===== config.mk =====
export PLATFORM = ihp-sg13g2
export DESIGN_NAME = shift_unit
export DESIGN_NICKNAME = d
export VERILOG_FILES = /design/src/rtl/shift_unit_pkg.sv /design/src/rtl/shift_unit_step.sv /design/src/rtl/shift_unit.sv
export SDC_FILE = /design/constraint.sdc
export NUM_CORES = 1
export LEC_CHECK = 0
export ABC_AREA = 0
export BUFFER_PORTS_ARGS = -buffer_cell sg13g2_buf_2
export CAP_MARGIN = 10
export CORE_AREA = 20 20 154 157
export CTS_CLUSTER_DIAMETER = 80
export CTS_CLUSTER_SIZE = 4
export DETAILED_ROUTE_END_ITERATION = 7
export DIE_AREA = 0 0 174 177
export PLACE_DENSITY = 0.6
export SETUP_SLACK_MARGIN = 0.05
export SLEW_MARGIN = 20
export SYNTH_ARGS = -nofsm -noshare
export SYNTH_HDL_FRONTEND = slang
export SYNTH_HIERARCHICAL = 1
export SYNTH_SLANG_ARGS = --single-unit

===== constraint.sdc =====
create_clock -name clk -period 1.63 [get_ports clk]
set_clock_uncertainty 0.2 [all_clocks]
set_input_delay 0.163 -clock clk [delete_from_list [all_inputs] [get_ports clk]]
set_output_delay 0.163 -clock clk [all_outputs]
set_load 0.02 [all_outputs]

===== src/rtl/shift_unit_pkg.sv =====
// shift_unit_pkg
//   Shared definitions for the shift unit and the control unit that drives it:
//   operation codes, FSM state encoding and datapath widths.
package shift_unit_pkg;

    localparam int DATA_W = 32;
    localparam int CNT_W  = 5;

    // Operation codes; 3'b101..3'b111 are reserved and behave as "hold".
    localparam logic [2:0] OP_SLL = 3'b000;
    localparam logic [2:0] OP_SRL = 3'b001;
    localparam logic [2:0] OP_SRA = 3'b010;
    localparam logic [2:0] OP_ROL = 3'b011;
    localparam logic [2:0] OP_ROR = 3'b100;

    typedef enum logic [1:0] {
        ST_IDLE  = 2'b00,
        ST_SHIFT = 2'b01,
        ST_DONE  = 2'b10
    } state_e;

endpackage


===== src/rtl/shift_unit_step.sv =====
// shift_step
//   Combinational single-bit shift/rotate of a 32-bit value.
//   Ports:
//     op      in  3   operation code (reserved codes pass value through)
//     value   in  32  value to step
//     stepped out 32  value after one 1-bit step
module shift_step
    import shift_unit_pkg::*;
(
    input  logic [2:0]        op,
    input  logic [DATA_W-1:0] value,
    output logic [DATA_W-1:0] stepped
);

    always_comb begin
        stepped = value;
        case (op)
            OP_SLL:  stepped = {value[DATA_W-2:0], 1'b0};
            OP_SRL:  stepped = {1'b0, value[DATA_W-1:1]};
            OP_SRA:  stepped = {value[DATA_W-1], value[DATA_W-1:1]};
            OP_ROL:  stepped = {value[DATA_W-2:0], value[DATA_W-1]};
            OP_ROR:  stepped = {value[0], value[DATA_W-1:1]};
            default: stepped = value;
        endcase
    end

endmodule


===== src/rtl/shift_unit.sv =====
// shift_unit
//   Multi-cycle shifter: one 1-bit step per clock, shamt steps per operation.
//   Ports:
//     clk      in  1   system clock, rising edge
//     reset_n  in  1   asynchronous active-low reset
//     start    in  1   request pulse, only honoured in IDLE
//     op       in  3   operation code, latched on accepted start
//     data_in  in  32  operand, latched on accepted start
//     shamt    in  5   shift amount, latched on accepted start
//     data_out out 32  result register (partial while busy, valid from done on)
//     busy     out 1   high in SHIFT and DONE
//     done     out 1   one-cycle result-valid strobe
//
//   state    | meaning
//   ---------+-----------------------------------------------
//   ST_IDLE  | waiting for start
//   ST_SHIFT | stepping data_out once per edge, count down
//   ST_DONE  | result valid, done=1, back to IDLE next edge
module shift_unit
    import shift_unit_pkg::*;
(
    input  logic              clk,
    input  logic              reset_n,
    input  logic              start,
    input  logic [2:0]        op,
    input  logic [DATA_W-1:0] data_in,
    input  logic [CNT_W-1:0]  shamt,
    output logic [DATA_W-1:0] data_out,
    output logic              busy,
    output logic              done
);

    state_e            state;
    logic [2:0]        op_q;
    logic [CNT_W-1:0]  count;
    logic [DATA_W-1:0] stepped;

    shift_step u_step (
        .op      (op_q),
        .value   (data_out),
        .stepped (stepped)
    );

    // busy and done are registered alongside the state so they are
    // glitch-free and exactly track ST_SHIFT/ST_DONE.
    always_ff @(posedge clk or negedge reset_n) begin
        if (!reset_n) begin
            state    <= ST_IDLE;
            op_q     <= OP_SLL;
            count    <= '0;
            data_out <= '0;
            busy     <= 1'b0;
            done     <= 1'b0;
        end else begin
            case (state)
                ST_IDLE: begin
                    if (start) begin
                        data_out <= data_in;
                        op_q     <= op;
                        count    <= shamt;
                        busy     <= 1'b1;
                        if (shamt == '0) begin
                            state <= ST_DONE;
                            done  <= 1'b1;
                        end else begin
                            state <= ST_SHIFT;
                        end
                    end
                end
                ST_SHIFT: begin
                    data_out <= stepped;
                    count    <= count - 1'b1;
                    // Terminal count: this step is the last one.
                    if (count == CNT_W'(1)) begin
                        state <= ST_DONE;
                        done  <= 1'b1;
                    end
                end
                ST_DONE: begin
                    state <= ST_IDLE;
                    busy  <= 1'b0;
                    done  <= 1'b0;
                end
                default: begin
                    state <= ST_IDLE;
                    busy  <= 1'b0;
                    done  <= 1'b0;
                end
            endcase
        end
    end

endmodule


### Word level (Yosys, flattened, before mapping)

Index checks and enable logic that the tools add are counted.

* register bits: 44
* word-level logic and storage cells: 47

* reductions and logical operators: 11
* $add $sub $neg: 1
* eq/ne operators: 12
* bitwise logic cells: 1
* mux-type cells: 15

Operators with widths (count)
* $pmux 32 s5: 1
* $pmux 32 s2: 1
* $mux 32: 1
* $pmux 5 s2: 1
* $ne 2x2->1 const B: 4
* $reduce_and 2->1: 4
* $eq 3x2->1 const B: 2
* $mux 2: 3
* $ne 6x1->1 const B: 1
* $reduce_and 3->1: 2
* $eq 5x1->1 const B: 1
* $logic_not 5->1: 1
* $mux 5: 1
* $ne 5x1->1 const B: 1
* $sub 5x1->5 const B: 1
* $mux 1: 4
* $pmux 1 s2: 2
* $pmux 2 s2: 1
* $reduce_and 4->1: 1
* $eq 3x1->1 const B: 1
* $eq 3x3->1 const B: 1
* $logic_not 3->1: 1
* $eq 2x1->1 const B: 1
* $logic_not 2->1: 1
* other kinds (2): 2

### Depth between registers and ports, before layout

Gate-level depths: netlist of the first run.

* word-level depth: 4
* mapped depth: 8

### Hierarchy

The synthesis of the first run kept the hierarchy.

Modules (own cells, without submodules)
* shift_unit: area an instance 4153.0 um^2, instances 1, cells each 238
* shift_step: area an instance 1981.3 um^2, instances 1, cells each 118

### Least setup slack after synthesis of the first run

Ideal clock, no wire load.

* path type: reg2reg
* from: register op_q[1]
* to: register data_out[29]
* arrival time: 1.080 ns
* cell stages (with the launch flop): 8
* setup time: 0.123 ns
* data required time: 1.307 ns
* buffers on the path: 1
* path slack: 0.226 ns
* cell sequence: dfrbpq_1 > xnor2_1 > buf_8 > mux2_1 > mux2_1 > and2_1 > a21oi_1 > o21ai_1

* word-level cells in the longest chain between the ends: 3

RTL lines
* start: declaration: line shift_unit.sv:34 `logic [2:0] op_q;`
* start signal: assignment: line shift_unit.sv:59 `op_q <= op;`
* $eq 3x3->1, or another cell as far along: line shift_unit_step.sv:17 `case (op)`
* $pmux 32 s5 *: line shift_unit_step.sv:17
* named net stepped[29]: line shift_unit.sv:36 `logic [DATA_W-1:0] stepped;`
* $pmux 32 s2 *: line shift_unit.sv:55 `case (state)`
* end signal: assignment: line shift_unit.sv:58 `data_out <= data_in;`
* end signal: assignment: line shift_unit.sv:71 `data_out <= stepped;`
* end: declaration: line shift_unit.sv:28 `output logic [DATA_W-1:0] data_out,`

Mark *: on every way through the listed nets, which the timed path passes. The rest lies on a longest branch.
A chain may end at the register's enable or synchronous reset.

### Worst setup path in the final report of the first run

* from: register op_q[0]
* to: register data_out[23]

The elaborated chain is that of the path after synthesis.

==> results of run 1 <==
per-layer routing:
| metal | up-vias | share of wire, % | GRT usage, % |
|---|---|---|---|
| Metal1 | 1616 | - | - |
| Metal2 | 1279 | 54 | 14.1 |
| Metal3 | 32 | 45 | 9.35 |
| Metal4 | 0 | 0.91 | 0 |
| Metal5 | - | 0 | 0 |
power by group through the flow:
| stage | Clock, mW | Combinational (mW) | Sequential [mW] |
|---|---|---|---|
| final | 0.485 | 4.39 | 2.64 |
| after detailed placement | 0 | 4.30 | 2.67 |
| after floorplan | 0 | 3.43 | 2.74 |
| after CTS | 0.513 | 4.38 | 2.65 |
| after global routing | 0.556 | 4.75 | 2.72 |
| after global placement | 0 | 4.22 | 2.65 |
layout by cell type, fill, tap and decap left out, drive strengths merged, types with 2 or more instances in the layout:
| cell | count |
|---|---|
| buf | 145 |
| a221oi | 3 |
| dlygate4sd3 | 41 |
| nand2 | 34 |
| nor2b | 5 |
| inv | 8 |
| a21oi | 36 |
| a22oi | 5 |
| nor3 | 5 |
| or3 | 2 |
| xnor2 | 2 |
| mux2 | 96 |
| nor2 | 8 |
| and2 | 37 |
| dfrbpq | 44 |
| o21ai | 41 |
through the flow:
step                      total power [mW]  area (sq um)
after CTS                             7.55          7720
after global routing                  8.02          7760
after floorplan                       6.17          6130
final                                 7.52          7760
after detailed placement              6.98          6900
after global placement                6.87          6880
tightest hold or removal path: cells and delay by family:
family	cells	cell delay, ns
buf+inv	1	0.07
simple gates	3	0.20
cell type report:
type / instances / area share, %
clock buffers: 9 / 1.68
clock inverters: 4 / 0.281
inverters: 4 / 0.351
multi-input cells: 279 / 44.6
flip-flops and latches: 44 / 27.8
repair buffers: 177 / 25.3
worst paths after layout:
| path | from | depth (start not counted) | endpoint | slack (ns) |
|---|---|---|---|---|
| max | op_q[0] | 8 | data_out[23] | 0.17 |
| min | start | 4 | busy | 0.03 |
| max reg2reg | op_q[0] | 8 | data_out[23] | 0.17 |
| min reg2reg | done | 2 | done | 0.10 |
| max in group asynchronous | reset_n | 4 | data_out[20] | 0.45 |
| min in group asynchronous | reset_n | 2 | done | 0.30 |
kinds of logic (layout without fill, tap and decap cells):
| family | after synthesis | after routing | share of synthesized area, % |
|---|---|---|---|
| xor+xnor | 2 | 2 | 0.473 |
| buf+inv | 33 | 194 | 8.40 |
| simple gates | 95 | 95 | 13.4 |
| mux | 96 | 96 | 28.4 |
| compound gates | 86 | 86 | 14.2 |
| flops | 44 | 44 | 35.1 |
registers in the layout, summed over array words and instances, names as in the netlist:
register,count
busy,1
count,5
data_out,32
done,1
op_q,3
state,2
repair_timing:
| item | in CTS | in global routing |
|---|---|---|
| hold buffers | 41 | 0 |
| setup buffers | 0 | 4 |
| endpoints found under the hold margin | 44 | 0 |
| gates resized for setup | 0 | 3 |
| setup endpoints to repair | 0 | 19 |
==> run summary, run 1 <==
The internal portion of the total power is 4.97 mW. Dividing total power by cell area gives a power density of 969 nW/um^2. The share of cells above drive strength 1 is 24.8%, and the maximum root-to-sink buffer count is 2.

The achievable frequency was 0.683 GHz; the final antenna-violating net count was 0. The horizontal die dimension was 174 um; the final critical-path share of the clock period was 89.8%. The synthesized netlist occupies a cell area of 6130 sq um. Clock latency on the worst-skew pair, taken at its later pin, is 0.24 ns.

The number of buffers and inverters on the critical path is 2. During tapcell insertion the tool placed 0 well taps. The part of the power in registers is 35.2%, and the slew at the pin with the worst max-slew slack is 0.247 ns. The detailed-routing wirelength on Metal2 was 6940 um. The critical path goes through xnor2_1 > buf_2 > buf_4 > mux2_1 > mux2_1 > and2_1 > a21oi_1 > o21ai_1.

Synthesis produced a netlist with a net count of 399. The run gives 558 as the final net count. The run gives 0 as the number of max-fanout violations in the final report. The number of buffers added on ports works out to 76.

In this run the worst hold path is classified as in -> reg. The repair_antennas step left the layout with diodes totalling 0. Dividing the detail-routed wire length by the instance count gives 25.0 um.

The detailed router finished its first iteration with 119 violations. The most frequent cell on the critical path was mux2_1. For the number of slew-limit violations in the final report, the log shows 0. The placer congestion estimate came out at 0.521. The detailed router placed 2927 vias in this run. The count of cells in the finished layout, fillers not included, comes to 517. The logs give 3175 for the via count of the first global-routing pass and 6.4% for the clock network fraction of total power. The total grt overflow was 0.

The starting density of the core is 34.7%. The global-route total usage across every layer is 5.73%. The sequential standard cell area is 2160 sq um, and the data arrival time at the worst-slack endpoint is 1.38 ns.

The tools report the total negative slack as 0 ns. The die covers 30800 sq um. The cell count after synthesis came out at 356. Setup repair after global routing left no endpoint under its margin.

Maximum number of pins on one net before global-route repair: 9. Counting the fill cells in the layout gives 1091. The wire length on Metal4 came out at 117 um. The fraction of synthesized cell area taken by the top area cell type was 35.1%; the sequential element share of the synthesized area was 35.1%. From bottom edge to top edge, the die measures 177 um.

The number of failing setup endpoints in the final timing report came out at 0. Once placement completed, the tool counted placed cells totaling 459. In this run the worst path has a maximum fanout of 8. Compared with the post-synthesis result, the final layout area differs by 26.5%. The share of total power dissipated in combinational logic is 58.4%. The minimum setup slack after placement was 0.0962 ns; the global-route wire length before repair was 20300 um.

The region available for standard cell placement spans 17700 sq um. TritonCTS created 9 clock buffers. The tools report the detailed-placement wirelength estimate as 9910 um.

STA classifies the critical path endpoint as a register. For this run, the share of the core covered by cells in the final layout is 43.9%. The clock drives 44 sinks. The clock slew seen by the registers of the worst setup and hold paths is 0.05 ns. The time the worst path needs with I/O delays and setup works out to 1.46 ns. The startpoint class of the critical path is a register.

By area the synthesized netlist is led by dfrbpq_1 35%, mux2_1 28%, o21ai_1 6.1%. The logs give 0 for the remaining design rule violation count and 1.55 ns for the critical path data required time. In the routed layout, each cell is associated on average with a via count of 5.66. The largest stage delay on the critical path works out to 0.21 ns.

The worst-path cell with the longest stage delay is dfrbpq_1. The run gives 12900 um as the final wirelength. The largest voltage drop on the vdd net was 12300 uV; the count of synthesis-stage warnings from yosys was 4. The logs give 30 for the number of distinct library cell variants in the gate-level netlist after synthesis and 0.167 ns for the final worst-path setup slack. Final hold analysis gives a worst-case slack of 0.0288 ns. The commonest cells after synthesis are 95 x mux2_1, 44 x dfrbpq_1, 41 x o21ai_1, 37 x and2_1, 34 x nand2_1. The tools report the total iterations of the first detailed-routing run as 4. For this design the total switching power over the nets is 2.55 mW. The flow ran to the end, and the final reports show no timing, DRC or antenna violations. The run gives 90.2% as the worst slew slack as a fraction of its limit.

The net switching fraction of the power works out to 33.9%. The worst setup path is of the reg -> reg kind. The H-tree was split into 3 levels. The floorplan has 35 rows. The register bit total from synthesis was 44. In the synthesized netlist the dominant register cell turns out to be dfrbpq_1. Max-cap violations in this run came to 0. The run gives 0 as the final-report hold violation count. The tools report the leakage dissipation as 667 nW. The cell family contributing the most delay on the critical path is buffers and inverters. A synthesized cell averages 17.2 sq um.

TritonCTS built the clock tree. Of all cell types, the one taking the most synthesized area is dfrbpq_1. Pin placement for this block handled 77 I/O pins.

The number of antenna violations at the first check in global routing came out at 0. mux2_1 is the most common cell in the netlist. The multi-input combinational cells in the finished layout cover a total of 3460 sq um.

The run gives 5860 um as the Metal3 wire length. The clock root buffer master is buf_4.
(Power assumes the default switching activity.)
==> run 2: changes to the inputs <==
--- a/config.mk
+++ b/config.mk
@@ -14,6 +14,7 @@
 export DETAILED_ROUTE_END_ITERATION = 7
 export DIE_AREA = 0 0 174 177
 export PLACE_DENSITY = 0.6
+export RECOVER_POWER = 100
 export SETUP_SLACK_MARGIN = 0.05
 export SLEW_MARGIN = 20
 export SYNTH_ARGS = -nofsm -noshare
==> run 2 against run 1 <==
  * Critical path depth unchanged
  * Non-clock buffer count unchanged
  * Sequential power about the same
  * Routed wire length down 0.23%
  * Cell count stayed put
  * Clock power about the same
  * Total power fell by 2.3%
  * Setup slack got worse by 0.047 ns
  * Critical path type unchanged
  * Highest routed layer unchanged
  * Fmax decreased by 3.1%
  * Via count fell by 0.14%
==> run summary, run 2 (synthesized netlist as in run 1, its figures left out) <==
The signed area change from the synthesized netlist to the final layout works out to 23.8%. For the utilization after layout, the log shows 43.0% (-0.93 points). The Metal3 wire length came out at 5840 um (-0.43%). The worst slew slack as a fraction of its limit was 90.1% (about the same); the multi-input gate area in the final layout was 3410 sq um (-1.5%).

The number of antenna violations at the first check in global routing came out at 0 (unchanged). The tools report the overall power consumption as 7.34 mW (-2.3%). The final non-filler cell area was 7600 sq um (-2.1%); the detailed-route via count was 2923 (-0.14%).

Sequential standard cell area: 2160 sq um (unchanged). The number of failing setup endpoints in the final timing report was 0 (unchanged); the critical path data required time was 1.55 ns (about the same). The number of buffers added on ports came out at 76 (unchanged). For the total iterations of the first detailed-routing run, the log shows 4 (unchanged).

The flow ran to the end, and the final reports show no timing, DRC or antenna violations. The clock insertion delay at the later pin of the skew report was 0.24 ns (about the same). The global-route total usage across every layer was 5.73% (unchanged); the slew at the pin with the worst max-slew slack was 0.247 ns (+0.000429 ns).

Most frequent standard cell in the layout excluding fill and tap cells: mux2_1. The maximum fanout along the worst path is 6 (-2). The largest registers in the layout are data_out: 32 flops, count: 5 flops, op_q: 3 flops.

The class of the worst hold path was in -> reg. Placer congestion estimate: 0.521 (unchanged). The total number of H-tree levels was 3 (unchanged); the final critical-path share of the clock period was 92.7% (+2.9 points). Register with the highest flop count: data_out. The final-layout worst hold slack was 0.0382 ns (+0.00942 ns); the detailed-routing wirelength on Metal2 was 6980 um (+0.53%). The post-placement cell area is 6900 sq um (unchanged). Count of clock tree sinks: 44 (unchanged).

The logs give 17700 sq um (unchanged) for the total core area and 9 (unchanged) for the clock buffer count from CTS. The horizontal die dimension came out at 174 um (unchanged). The root buffer cell chosen for the clock tree is buf_4. The detailed-placement wirelength estimate came out at 9910 um (unchanged).

The clock slew seen by the registers of the worst setup and hold paths came out at 0.05 ns (about the same). STA classifies the critical path startpoint as a register. The number of antenna repair diodes was 0 (unchanged).

Detailed-route wire length per cell: 24.9 um (-0.23%). The data arrival time at the worst-slack endpoint was 1.43 ns (+0.05 ns). Power per unit of standard cell area: 967 nW/um^2 (-0.22%).

Number of ports placed on the die boundary: 77 (unchanged). TritonCTS built the clock tree. The leakage dissipation is 670 nW (+0.36%), and the final wirelength is 12900 um (-0.23%).

The via count of the first global-routing pass came out at 3175 (unchanged). The flip-flop count of the largest register, all copies and words added is 32 (unchanged), and the total grt overflow is 0 (unchanged). The final antenna-violating net count is 0 (unchanged), and the achievable frequency is 0.662 GHz (-3.1%). The largest voltage drop on the vdd net was 12600 uV (+2.5%); the die outline height was 177 um (unchanged). For the maximum number of pins on one net before global-route repair, the log shows 9 (unchanged). Setup repair after global routing left no endpoint under its margin.

The logs give 34.7% (unchanged) for the starting density of the core and 0 (unchanged) for the number of slew-limit violations in the final report. The average via count per standard cell was 5.65 (-0.14%). The final-report hold violation count is 0 (unchanged).

STA classifies the critical path endpoint as a register. The max capacitance violation total was 0 (unchanged); the number of max-fanout violations in the final report was 0 (unchanged). The total number of tap cells is 0 (unchanged), and the global-route wire length before repair is 20300 um (unchanged).

The cell row count is 35 (unchanged), and the maximum root-to-sink buffer count is 2 (unchanged). The total negative slack was 0 ns (unchanged); the share of cells above drive strength 1 was 14.5% (-10 points). The DRC marker count from the first detailed-route iteration was 133 (+12%). The fill cell instance count of the final layout was 1115 (+2.2%).

Final net count: 558 (unchanged). Wire length on Metal4: 76 um (-35%). Leaving out fill and tap cells, the most frequent cells in the layout are 95 x mux2_1, 78 x buf_1, 49 x buf_2. Time the worst path needs with I/O delays and setup: 1.51 ns (+0.0470 ns). For the total die area, the log shows 30800 sq um (unchanged). By startpoint and endpoint, the worst setup path is classified as reg -> reg.

The remaining design rule violation count came out at 0 (unchanged).
## run 2: cell count changes in the layout (fill, tap and decap cells not counted)
cell     delta
a21oi_2     -8
nor2b_2     -1
buf_1      +43
buf_2      -40
nor2_1      +1
buf_8       -2
a21oi_1     +8
nor2_2      -1
nor2b_1     +1
buf_4       -1
## run 2: layer usage
layer   up-vias  global-route usage (%)  part of all wire, %
Metal1     1615                       -                    -
Metal2     1280                    14.1                   54
Metal3       28                    9.35                   45
Metal4        0                       0                 0.59
Metal5        -                       0                    0
## run 2: cell type report
| type | count | area share [%] |
|---|---|---|
| Multi-Input combinational cell | 279 | 44.9 |
| Sequential cell | 44 | 28.4 |
| Timing Repair Buffer | 177 | 24.3 |
| Clock buffer | 9 | 1.72 |
| Inverter | 4 | 0.358 |
| Clock inverter | 4 | 0.287 |
## run 2: what timing repair did
action / CTS / global route
hold buffers: 41 / 0
resized for setup: 0 / 3
endpoints found under the hold margin: 44 / 0
endpoints found under the setup margin: 0 / 19
setup buffers: 0 / 4
## run 2: final timing paths
check | from | to | slack [ns] | cells after the start
max in group asynchronous | reset_n | data_out[31] | 0.30 | 4
setup / recovery | op_q[0] | data_out[25] | 0.12 | 8
setup reg to reg | op_q[0] | data_out[25] | 0.12 | 8
min in group asynchronous | reset_n | done | 0.35 | 2
hold / removal | shamt[1] | count[1] | 0.04 | 4
hold reg to reg | done | done | 0.10 | 2
## run 2: worst max-delay path: stages, from the launching register on
cell	delay [ns]
dfrbpq_1	0.20
nor2_1	0.20
buf_4	0.19
buf_1	0.11
mux2_1	0.18
mux2_1	0.12
and2_1	0.08
a21oi_1	0.07
o21ai_1	0.06
## run 2: metrics by stage
step	worst slack [ns]	instances
2_1_floorplan	0.226	356
3_3_place_gp	0.167	457
3_5_place_dp	0.0962	459
4_1_cts	0.0731	513
5_1_grt	0.0386	517
6_report	0.120	517
## run 2: where the power goes
group	switching, mW	total, mW	internal (mW)
registers	0.424	2.64	2.21
clock network	0.275	0.486	0.211
logic	1.81	4.22	2.41
total	2.51	7.34	4.83
